<file path="config.mk">
export PLATFORM = asap7
export DESIGN_NAME = pwm_duty_ramp
export DESIGN_NICKNAME = d
export VERILOG_FILES = /design/src/rtl/pwm_duty_ramp.sv
export SDC_FILE = /design/constraint.sdc
export NUM_CORES = 1
export LEC_CHECK = 0
export BUFFER_PORTS_ARGS = -buffer_cell BUFx2_ASAP7_75t_R
export CORE_ASPECT_RATIO = 0.75
export CORE_MARGIN = 1.5
export CORE_UTILIZATION = 56
export CORNER = WC
export CTS_BUF_LIST = BUFx8_ASAP7_75t_R
export CTS_CLUSTER_SIZE = 40
export DETAILED_ROUTE_END_ITERATION = 8
export HOLD_SLACK_MARGIN = 10.0
export MAX_ROUTING_LAYER = M5
export PLACE_DENSITY_LB_ADDON = 0.3
export REMOVE_ABC_BUFFERS = 1
export SYNTH_ARGS = -nofsm -noshare
export SYNTH_HDL_FRONTEND = slang
export SYNTH_SLANG_ARGS = --single-unit
</file>
<file path="constraint.sdc">
# times in ps, capacitances in fF
create_clock -name i_clk -period 810 [get_ports i_clk]
set_input_delay 40.5 -clock i_clk [delete_from_list [all_inputs] [get_ports i_clk]]
set_output_delay 40.5 -clock i_clk [all_outputs]
set_load 2 [all_outputs]
</file>
<file path="src/rtl/pwm_duty_ramp.sv">
// pwm_duty_ramp: generates the PWM enable tick from a free-running prescaler
// and ramps the PWM duty value toward a loaded target. The ramp either fades
// to a level and holds there, or breathes as a triangle between 0 and the target.
module pwm_duty_ramp #(
  parameter int PRESCALE   = 3921,
  parameter int STEP_TICKS = 256
) (
  input  logic       i_clk,
  input  logic       i_rst,
  input  logic [7:0] i_target,
  input  logic [3:0] i_step,
  input  logic       i_mode,
  input  logic       i_load,
  output logic       o_en,
  output logic [7:0] o_duty,
  output logic       o_busy,
  output logic       o_done
);

  // Counter widths. A width of 1 is kept for degenerate parameter values.
  localparam int PW = (PRESCALE > 1) ? $clog2(PRESCALE) : 1;
  localparam int TW = (STEP_TICKS > 1) ? $clog2(STEP_TICKS) : 1;
  localparam logic [PW-1:0] PRE_LAST  = PW'(PRESCALE - 1);
  localparam logic [TW-1:0] TICK_LAST = TW'(STEP_TICKS - 1);

  typedef enum logic [1:0] {
    ST_IDLE = 2'd0,
    ST_UP   = 2'd1,
    ST_DOWN = 2'd2,
    ST_HOLD = 2'd3
  } state_t;

  // Registered state
  logic [PW-1:0] r_pre_cnt;
  logic          r_en;
  logic [TW-1:0] r_tick_cnt;
  state_t        r_state;
  logic [7:0]    r_duty;
  logic          r_busy;
  logic          r_done;
  logic [7:0]    r_tgt;
  logic [3:0]    r_step;
  logic          r_mode;

  // Combinational helpers
  logic          w_step_evt;
  logic [3:0]    w_step_eff;
  logic [8:0]    w_sum9;
  logic [8:0]    w_diff9;
  logic [7:0]    w_floor;
  logic          w_up_reach;
  logic          w_dn_reach;

  // Next-state values
  state_t        w_state_nxt;
  logic [7:0]    w_duty_nxt;
  logic          w_done_nxt;
  logic [7:0]    w_tgt_nxt;
  logic [3:0]    w_step_nxt;
  logic          w_mode_nxt;

  // Free-running prescaler; en is the registered terminal-count flag.
  always_ff @(posedge i_clk or posedge i_rst) begin
    if (i_rst) begin
      r_pre_cnt <= {PW{1'b0}};
      r_en      <= 1'b0;
    end else begin
      if (r_pre_cnt == PRE_LAST) begin
        r_pre_cnt <= {PW{1'b0}};
      end else begin
        r_pre_cnt <= r_pre_cnt + PW'(1);
      end
      r_en <= (r_pre_cnt == PRE_LAST);
    end
  end

  // Step timer counts en pulses; it is never restarted by load.
  always_ff @(posedge i_clk or posedge i_rst) begin
    if (i_rst) begin
      r_tick_cnt <= {TW{1'b0}};
    end else if (r_en) begin
      if (r_tick_cnt == TICK_LAST) begin
        r_tick_cnt <= {TW{1'b0}};
      end else begin
        r_tick_cnt <= r_tick_cnt + TW'(1);
      end
    end else begin
      r_tick_cnt <= r_tick_cnt;
    end
  end

  assign w_step_evt = r_en && (r_tick_cnt == TICK_LAST);
  assign w_step_eff = (i_step == 4'd0) ? 4'd1 : i_step;

  // Ramp arithmetic is done one bit wider so overshoot/undershoot is visible.
  assign w_sum9     = {1'b0, r_duty} + {5'd0, r_step};
  assign w_diff9    = {1'b0, r_duty} - {5'd0, r_step};
  assign w_floor    = r_mode ? 8'd0 : r_tgt;
  assign w_up_reach = (w_sum9 >= {1'b0, r_tgt});
  assign w_dn_reach = w_diff9[8] || (w_diff9[7:0] <= w_floor);

  // Next-state logic: load has priority over any step event.
  always_comb begin
    w_state_nxt = r_state;
    w_duty_nxt  = r_duty;
    w_done_nxt  = 1'b0;
    w_tgt_nxt   = r_tgt;
    w_step_nxt  = r_step;
    w_mode_nxt  = r_mode;

    if (i_load) begin
      w_tgt_nxt  = i_target;
      w_step_nxt = w_step_eff;
      w_mode_nxt = i_mode;
      if (i_target > r_duty) begin
        w_state_nxt = ST_UP;
      end else if (i_target < r_duty) begin
        w_state_nxt = ST_DOWN;
      end else if (!i_mode) begin
        w_state_nxt = ST_HOLD;
        w_done_nxt  = 1'b1;
      end else if (i_target == 8'd0) begin
        // Breathing between 0 and 0 has nothing to do.
        w_state_nxt = ST_HOLD;
        w_done_nxt  = 1'b1;
      end else begin
        w_state_nxt = ST_DOWN;
      end
    end else begin
      case (r_state)
        ST_UP: begin
          if (w_step_evt) begin
            if (w_up_reach) begin
              w_duty_nxt = r_tgt;
              if (r_mode) begin
                w_state_nxt = ST_DOWN;
              end else begin
                w_state_nxt = ST_HOLD;
                w_done_nxt  = 1'b1;
              end
            end else begin
              w_duty_nxt = w_sum9[7:0];
            end
          end else begin
            w_duty_nxt = r_duty;
          end
        end
        ST_DOWN: begin
          if (w_step_evt) begin
            if (w_dn_reach) begin
              w_duty_nxt = w_floor;
              if (r_mode) begin
                w_state_nxt = ST_UP;
              end else begin
                w_state_nxt = ST_HOLD;
                w_done_nxt  = 1'b1;
              end
            end else begin
              w_duty_nxt = w_diff9[7:0];
            end
          end else begin
            w_duty_nxt = r_duty;
          end
        end
        ST_IDLE: begin
          w_state_nxt = ST_IDLE;
        end
        ST_HOLD: begin
          w_state_nxt = ST_HOLD;
        end
        default: begin
          w_state_nxt = ST_IDLE;
          w_duty_nxt  = 8'd0;
        end
      endcase
    end
  end

  // State, duty and status registers; busy follows the next state.
  always_ff @(posedge i_clk or posedge i_rst) begin
    if (i_rst) begin
      r_state <= ST_IDLE;
      r_duty  <= 8'd0;
      r_busy  <= 1'b0;
      r_done  <= 1'b0;
      r_tgt   <= 8'd0;
      r_step  <= 4'd1;
      r_mode  <= 1'b0;
    end else begin
      r_state <= w_state_nxt;
      r_duty  <= w_duty_nxt;
      r_busy  <= (w_state_nxt == ST_UP) || (w_state_nxt == ST_DOWN);
      r_done  <= w_done_nxt;
      r_tgt   <= w_tgt_nxt;
      r_step  <= w_step_nxt;
      r_mode  <= w_mode_nxt;
    end
  end

  assign o_en   = r_en;
  assign o_duty = r_duty;
  assign o_busy = r_busy;
  assign o_done = r_done;

endmodule

</file>
Word-level counts from Yosys, hierarchy flattened
Index checks and enable logic that the tools add are counted.
{ "totals": {"register_bits": 46, "wordCells": 68, "input_bits": 16, "output_inout_bits": 11} }
{ "op_classes": {"add_sub_neg": 4, "n_reduce_logical": 8, "eq_ne": 9, "mux": 32, "bitwise": 1, "order_cmp": 4} }
{ "ops": {"columns": ["operator", "n"], "rows": [
  ["two-way mux 8 bit", 6],
  ["case mux 8 bit (2 select lines)", 1],
  ["two-way mux 1 bit", 14],
  ["two-way mux 2 bit", 7],
  ["adder 12 x 1 -> 12 bit, second input constant", 1],
  ["equality test 12 bit, second input constant", 1],
  ["two-way mux 12 bit", 1],
  ["adder 8 x 4 -> 9 bit", 1],
  [">= comparator 9 x 8 -> 1 bit", 1],
  ["subtractor 8 x 4 -> 9 bit", 1],
  ["adder 8 x 1 -> 8 bit, second input constant", 1],
  ["equality test 8 bit, second input constant", 1],
  ["> comparator 8 bit", 1],
  ["<= comparator 8 bit", 1],
  ["zero test 8 bit", 1],
  ["< comparator 8 bit", 1],
  ["case mux 2 bit (4 select lines)", 1],
  ["equality test 2 bit, second input constant", 3],
  ["equality test 2 x 1 -> 1 bit, second input constant", 2],
  ["zero test 4 bit", 1],
  ["two-way mux 4 bit", 1],
  ["inequality test 2 bit, second input constant", 2],
  ["AND reduction 4 bit", 1],
  ["zero test 2 bit", 1],
  ["5 further kinds", 6]
]} }

Logic depth before layout (Yosys ltp)
{ "logic_depth": {"ltp_word": 9, "mapped_depth": 17, "depth_no_buf": 15} }

Worst setup path before layout
OpenSTA, ideal clock, no wires.
{ "synth_path": {"path_kind": "reg2reg", "from": "reg r_duty[0], in the netlist o_duty[0]", "to": "reg r_duty[6], in the netlist o_duty[6]", "arrival_ps": 847.4, "slack_ps": -76.7, "path_buffers": 2, "path_stages_with_launch": 16, "required_time_ps": 770.7, "setup_ps": 39.3, "period_less_slack_ps": 886.7, "cell_sequence": "DFFASRHQNx1 > BUFx2 > INVx1 > NOR2x1 > FAx1 > FAx1 > OAI22x1 > OR3x1 > AO21x1 > AO211x2 > AO221x1 > NAND2x1 > BUFx3 > NAND2x1 > OA211x2 > OAI22x1"} }
{ "synth_via": {"elab_chain_cells": 6, "word_cells_on_any_way": 10, "classes_between": "2 x add/sub; 2 x order compare; 5 x mux; 1 x reduce/logical"} }
{ "synth_rtl": {"columns": ["item", "line", "text"], "rows": [
  ["from (decl)", "38", "logic [7:0] r_duty;"],
  ["from (signal assigned)", "191", "r_duty <= w_duty_nxt;"],
  ["subtractor 8 x 4 -> 9 bit", "97", "assign w_diff9 = {1'b0, r_duty} - {5'd0, r_step};"],
  ["<= comparator 8 bit", "100", "assign w_dn_reach = w_diff9[8] || (w_diff9[7:0] <= w_floor);"],
  ["logical OR 1 bit", "100", null],
  ["two-way mux 8 bit", "150", "if (w_dn_reach) begin"],
  ["two-way mux 8 bit", "149", "if (w_step_evt) begin"],
  ["case mux 8 bit (2 select lines) (*)", "130", "case (r_state)"]
]} }
Mark *: on every way between the ends. The rest lies on a longest branch, timed or not. The select of a mux whose other input is x is not followed.
A chain may end at the register's enable or synchronous reset.

Worst setup path in the final report
{ "layout_path": {"from": "reg r_step[1]", "to": "reg r_duty[2], in the netlist o_duty[2]"} }
{ "layout_via": {"elab_chain_cells": 6, "word_cells_on_any_way": 10, "classes_between": "2 x add/sub; 2 x order compare; 5 x mux; 1 x reduce/logical"} }
{ "layout_rtl": {"columns": ["item", "line", "text"], "rows": [
  ["from (decl)", "42", "logic [3:0] r_step;"],
  ["from (signal assigned)", "195", "r_step <= w_step_nxt;"],
  ["subtractor 8 x 4 -> 9 bit", "97", null],
  ["<= comparator 8 bit", "100", null],
  ["logical OR 1 bit", "100", null],
  ["two-way mux 8 bit", "150", null],
  ["two-way mux 8 bit", "149", null],
  ["case mux 8 bit (2 select lines) (*)", "130", null]
]} }
Marked as above.

==> metrics.txt <==
Cell Count, Final, Fillers Out 501; largest net degree at the start of global routing 33; Synth top area share 0.353; Final Hold Vio Count 0; wire length per cell 1.91 um; cell area after synthesis 49.4 um2; flops & latches, synth 46; global placer's final weighted congestion 0.602; via count 3,640; status finished, final reports clean; Num Clock Sinks 46; final setup TNS 0 ps; main flop type after synthesis DFFASRHQNx1; footprint of the multi-input gates 28.4 um2; n_diodes 0; Int Power 0.0713 mW; Seq pwr share 0.366; min Tclk post-route 777 ps; Max Fclk 1.29 GHz; combinational share of power 0.287; Final Cycle Share 0.959; leakage 593 nW; fraction of layout cells with a size suffix above 1 0.361; fin nets 462; CTS tree built; Syn Area/Cell 0.136 um2; top cell type by total area after synthesis DFFASRHQNx1; DP Worst Slack 15.0 ps; most frequent cells in the layout DFFASRHQNx1 (46), TIEHIx1 (46), INVx1 (44); Syn-to-layout area delta 13.8%; input/output buffers 26; Post-route DRC 0; RSZ-0062 raised after global routing no; Initial Utilization 0.584; sequential share of the synthesized area 0.353; final worst slack 33.0 ps; GRT Residual Overflow 0; Worst Path Required 849 ps; post-detailed-route via-to-cell ratio 7.27; latest clock arrival within the worst-skew pair 72 ps; placed cell areas 54.5 um2; max cap viols 0; half-perimeter wire length after placement 726 um; sw frac 0.351; Critical Path End Type flop; Clock power frac 0.347; clk root buf BUFx8; Die Area 154 um2; CTS Buf Count 5; DRT iter0 DRCs 82; Max VDD drop 1.32 mV; YS warnings 1; # setup viols final 0; Max FO, Critical Path 11; final instance area 56.2 um2; Syn Inst Count 364; Max clock buf depth 2; Storage cell area 17.4 um2; Switching Power 0.0388 mW; io pins 27; Worst Tran Pin Value 211 ps; first-pass GRT wire length 1.56 mm; remaining antenna violation count 0; slew margin rel. 0.341; Final Core Density 0.665; Hold WS 19.2 ps; router iterations before antenna repair 4; crit path launch type flop; power density over the cells 1970 nW/um2; vias in the first global route 3,166; gr usage total 0.0986; CTS H-Tree Depth 2; Core Area 84.6 um2; count of pins over their slew limit 0; cell total after placement 489; top cells by area, synth DFFASRHQNx1 (35%), NAND2x1 (6.0%), OA21x2 (5.2%); Core Rows 29; die span in y 11.1 um; DRT Wirelength 957 um; clk_skew 5.91 ps; FFs w/ async S/R, synth 1.00; CP Class reg2reg; total power 0.111 mW; die width 13.8 um; CP arrival 816 ps; Reg clk slew, reported paths 30 ps; Hold Path Class in2async; FILL cells 443; post-synth cell types 38
[layout make-up]
type | instances | share of cell area
Sequential cell | 46 | 0.310
Inverter | 46 | 0.0363
Clock inverter | 3 | 0.00882
Tap cell | 58 | 0.0301
Tie cell | 46 | 0.0358
Clock buffer | 5 | 0.0156
Multi-Input combinational cell | 253 | 0.505
Timing Repair Buffer | 44 | 0.0586
[Yosys cell counts, types with 8 or more instances]
master	count
AND2x2	16
AND3x1	12
AO21x1	21
BUFx2	12
DFFASRHQNx1	46
INVx1	45
MAJx2	10
NAND2x1	34
NOR2x1	8
OA211x2	8
OA21x2	25
OAI21x1	13
OR2x2	11
OR3x1	17
XNOR2x2	11
XOR2x2	14
[final timing paths]
check	start	to	slack [ps]	cells past startpoint
worst min-delay path	i_rst	r_tick_cnt[3]	19	2
worst min register to register	r_tick_cnt[1]	r_tick_cnt[1]	108	2
worst max-delay path	r_step[1]	o_duty[2]	33	14
worst max register to register	r_step[1]	o_duty[2]	33	14
max in group asynchronous	i_rst	r_step[0]	606	3
min in group i_clk	i_mode	r_mode	19	4
[registers in the layout (all words and copies together), names as in the netlist]
| signal | flops |
|---|---|
| o_busy | 1 |
| o_done | 1 |
| o_duty | 8 |
| o_en | 1 |
| r_mode | 1 |
| r_pre_cnt | 12 |
| r_state | 2 |
| r_step | 4 |
| r_tgt | 8 |
| r_tick_cnt | 8 |
[metal layers]
metal	vias up	global-route usage	wire [um]
M1	1341	-	-
M6	0	-	0
M5	0	0.0155	22
M4	26	0.0155	106
M2	2021	0.197	383
M3	252	0.141	444
M7	-	-	0
[logic make-up (layout without fill, tap and decap cells)]
family          after synthesis  after routing  share of synthesized area
compound gates              101            101                      0.240
xor+xnor                     26             26                     0.0847
fa+ha+maj                    14             14                     0.0431
buf+inv                      64             98                     0.0729
flops                        46             46                      0.353
other cells                   1             46                   0.000885
simple gates                112            112                      0.205
[power groups by stage]
stage	Combinational (mW)	Sequential [mW]	Clock, mW
after floorplan	0.0246	0.0420	0
after global placement	0.0306	0.0414	0
after global routing	0.0332	0.0407	0.0404
after CTS	0.0312	0.0406	0.0390
final	0.0317	0.0406	0.0385
after detailed placement	0.0309	0.0415	0
[critical path, cell delays in order, from the launching register on]
cell and delay, ps:
DFFASRHQNx1 123, INVx1 39, FAx1 62, FAx1 77, BUFx2 51, MAJx2 49, NAND2x1 24, AO221x1 49
AND4x1 44, AO221x1 52, NAND2x2 29, BUFx6f 40, OA21x2 40, AO221x1 49, OAI21x1 14
[repair_timing]
| action | 4_1_cts | 5_1_grt |
|---|---|---|
| hold buffers | 3 | 0 |
| endpoints found under the setup margin | 0 | 4 |
| endpoints found under the hold margin | 3 | 0 |
| resized for setup | 0 | 2 |
| setup buffers | 0 | 1 |
Power figures use the tool's default switching activity.
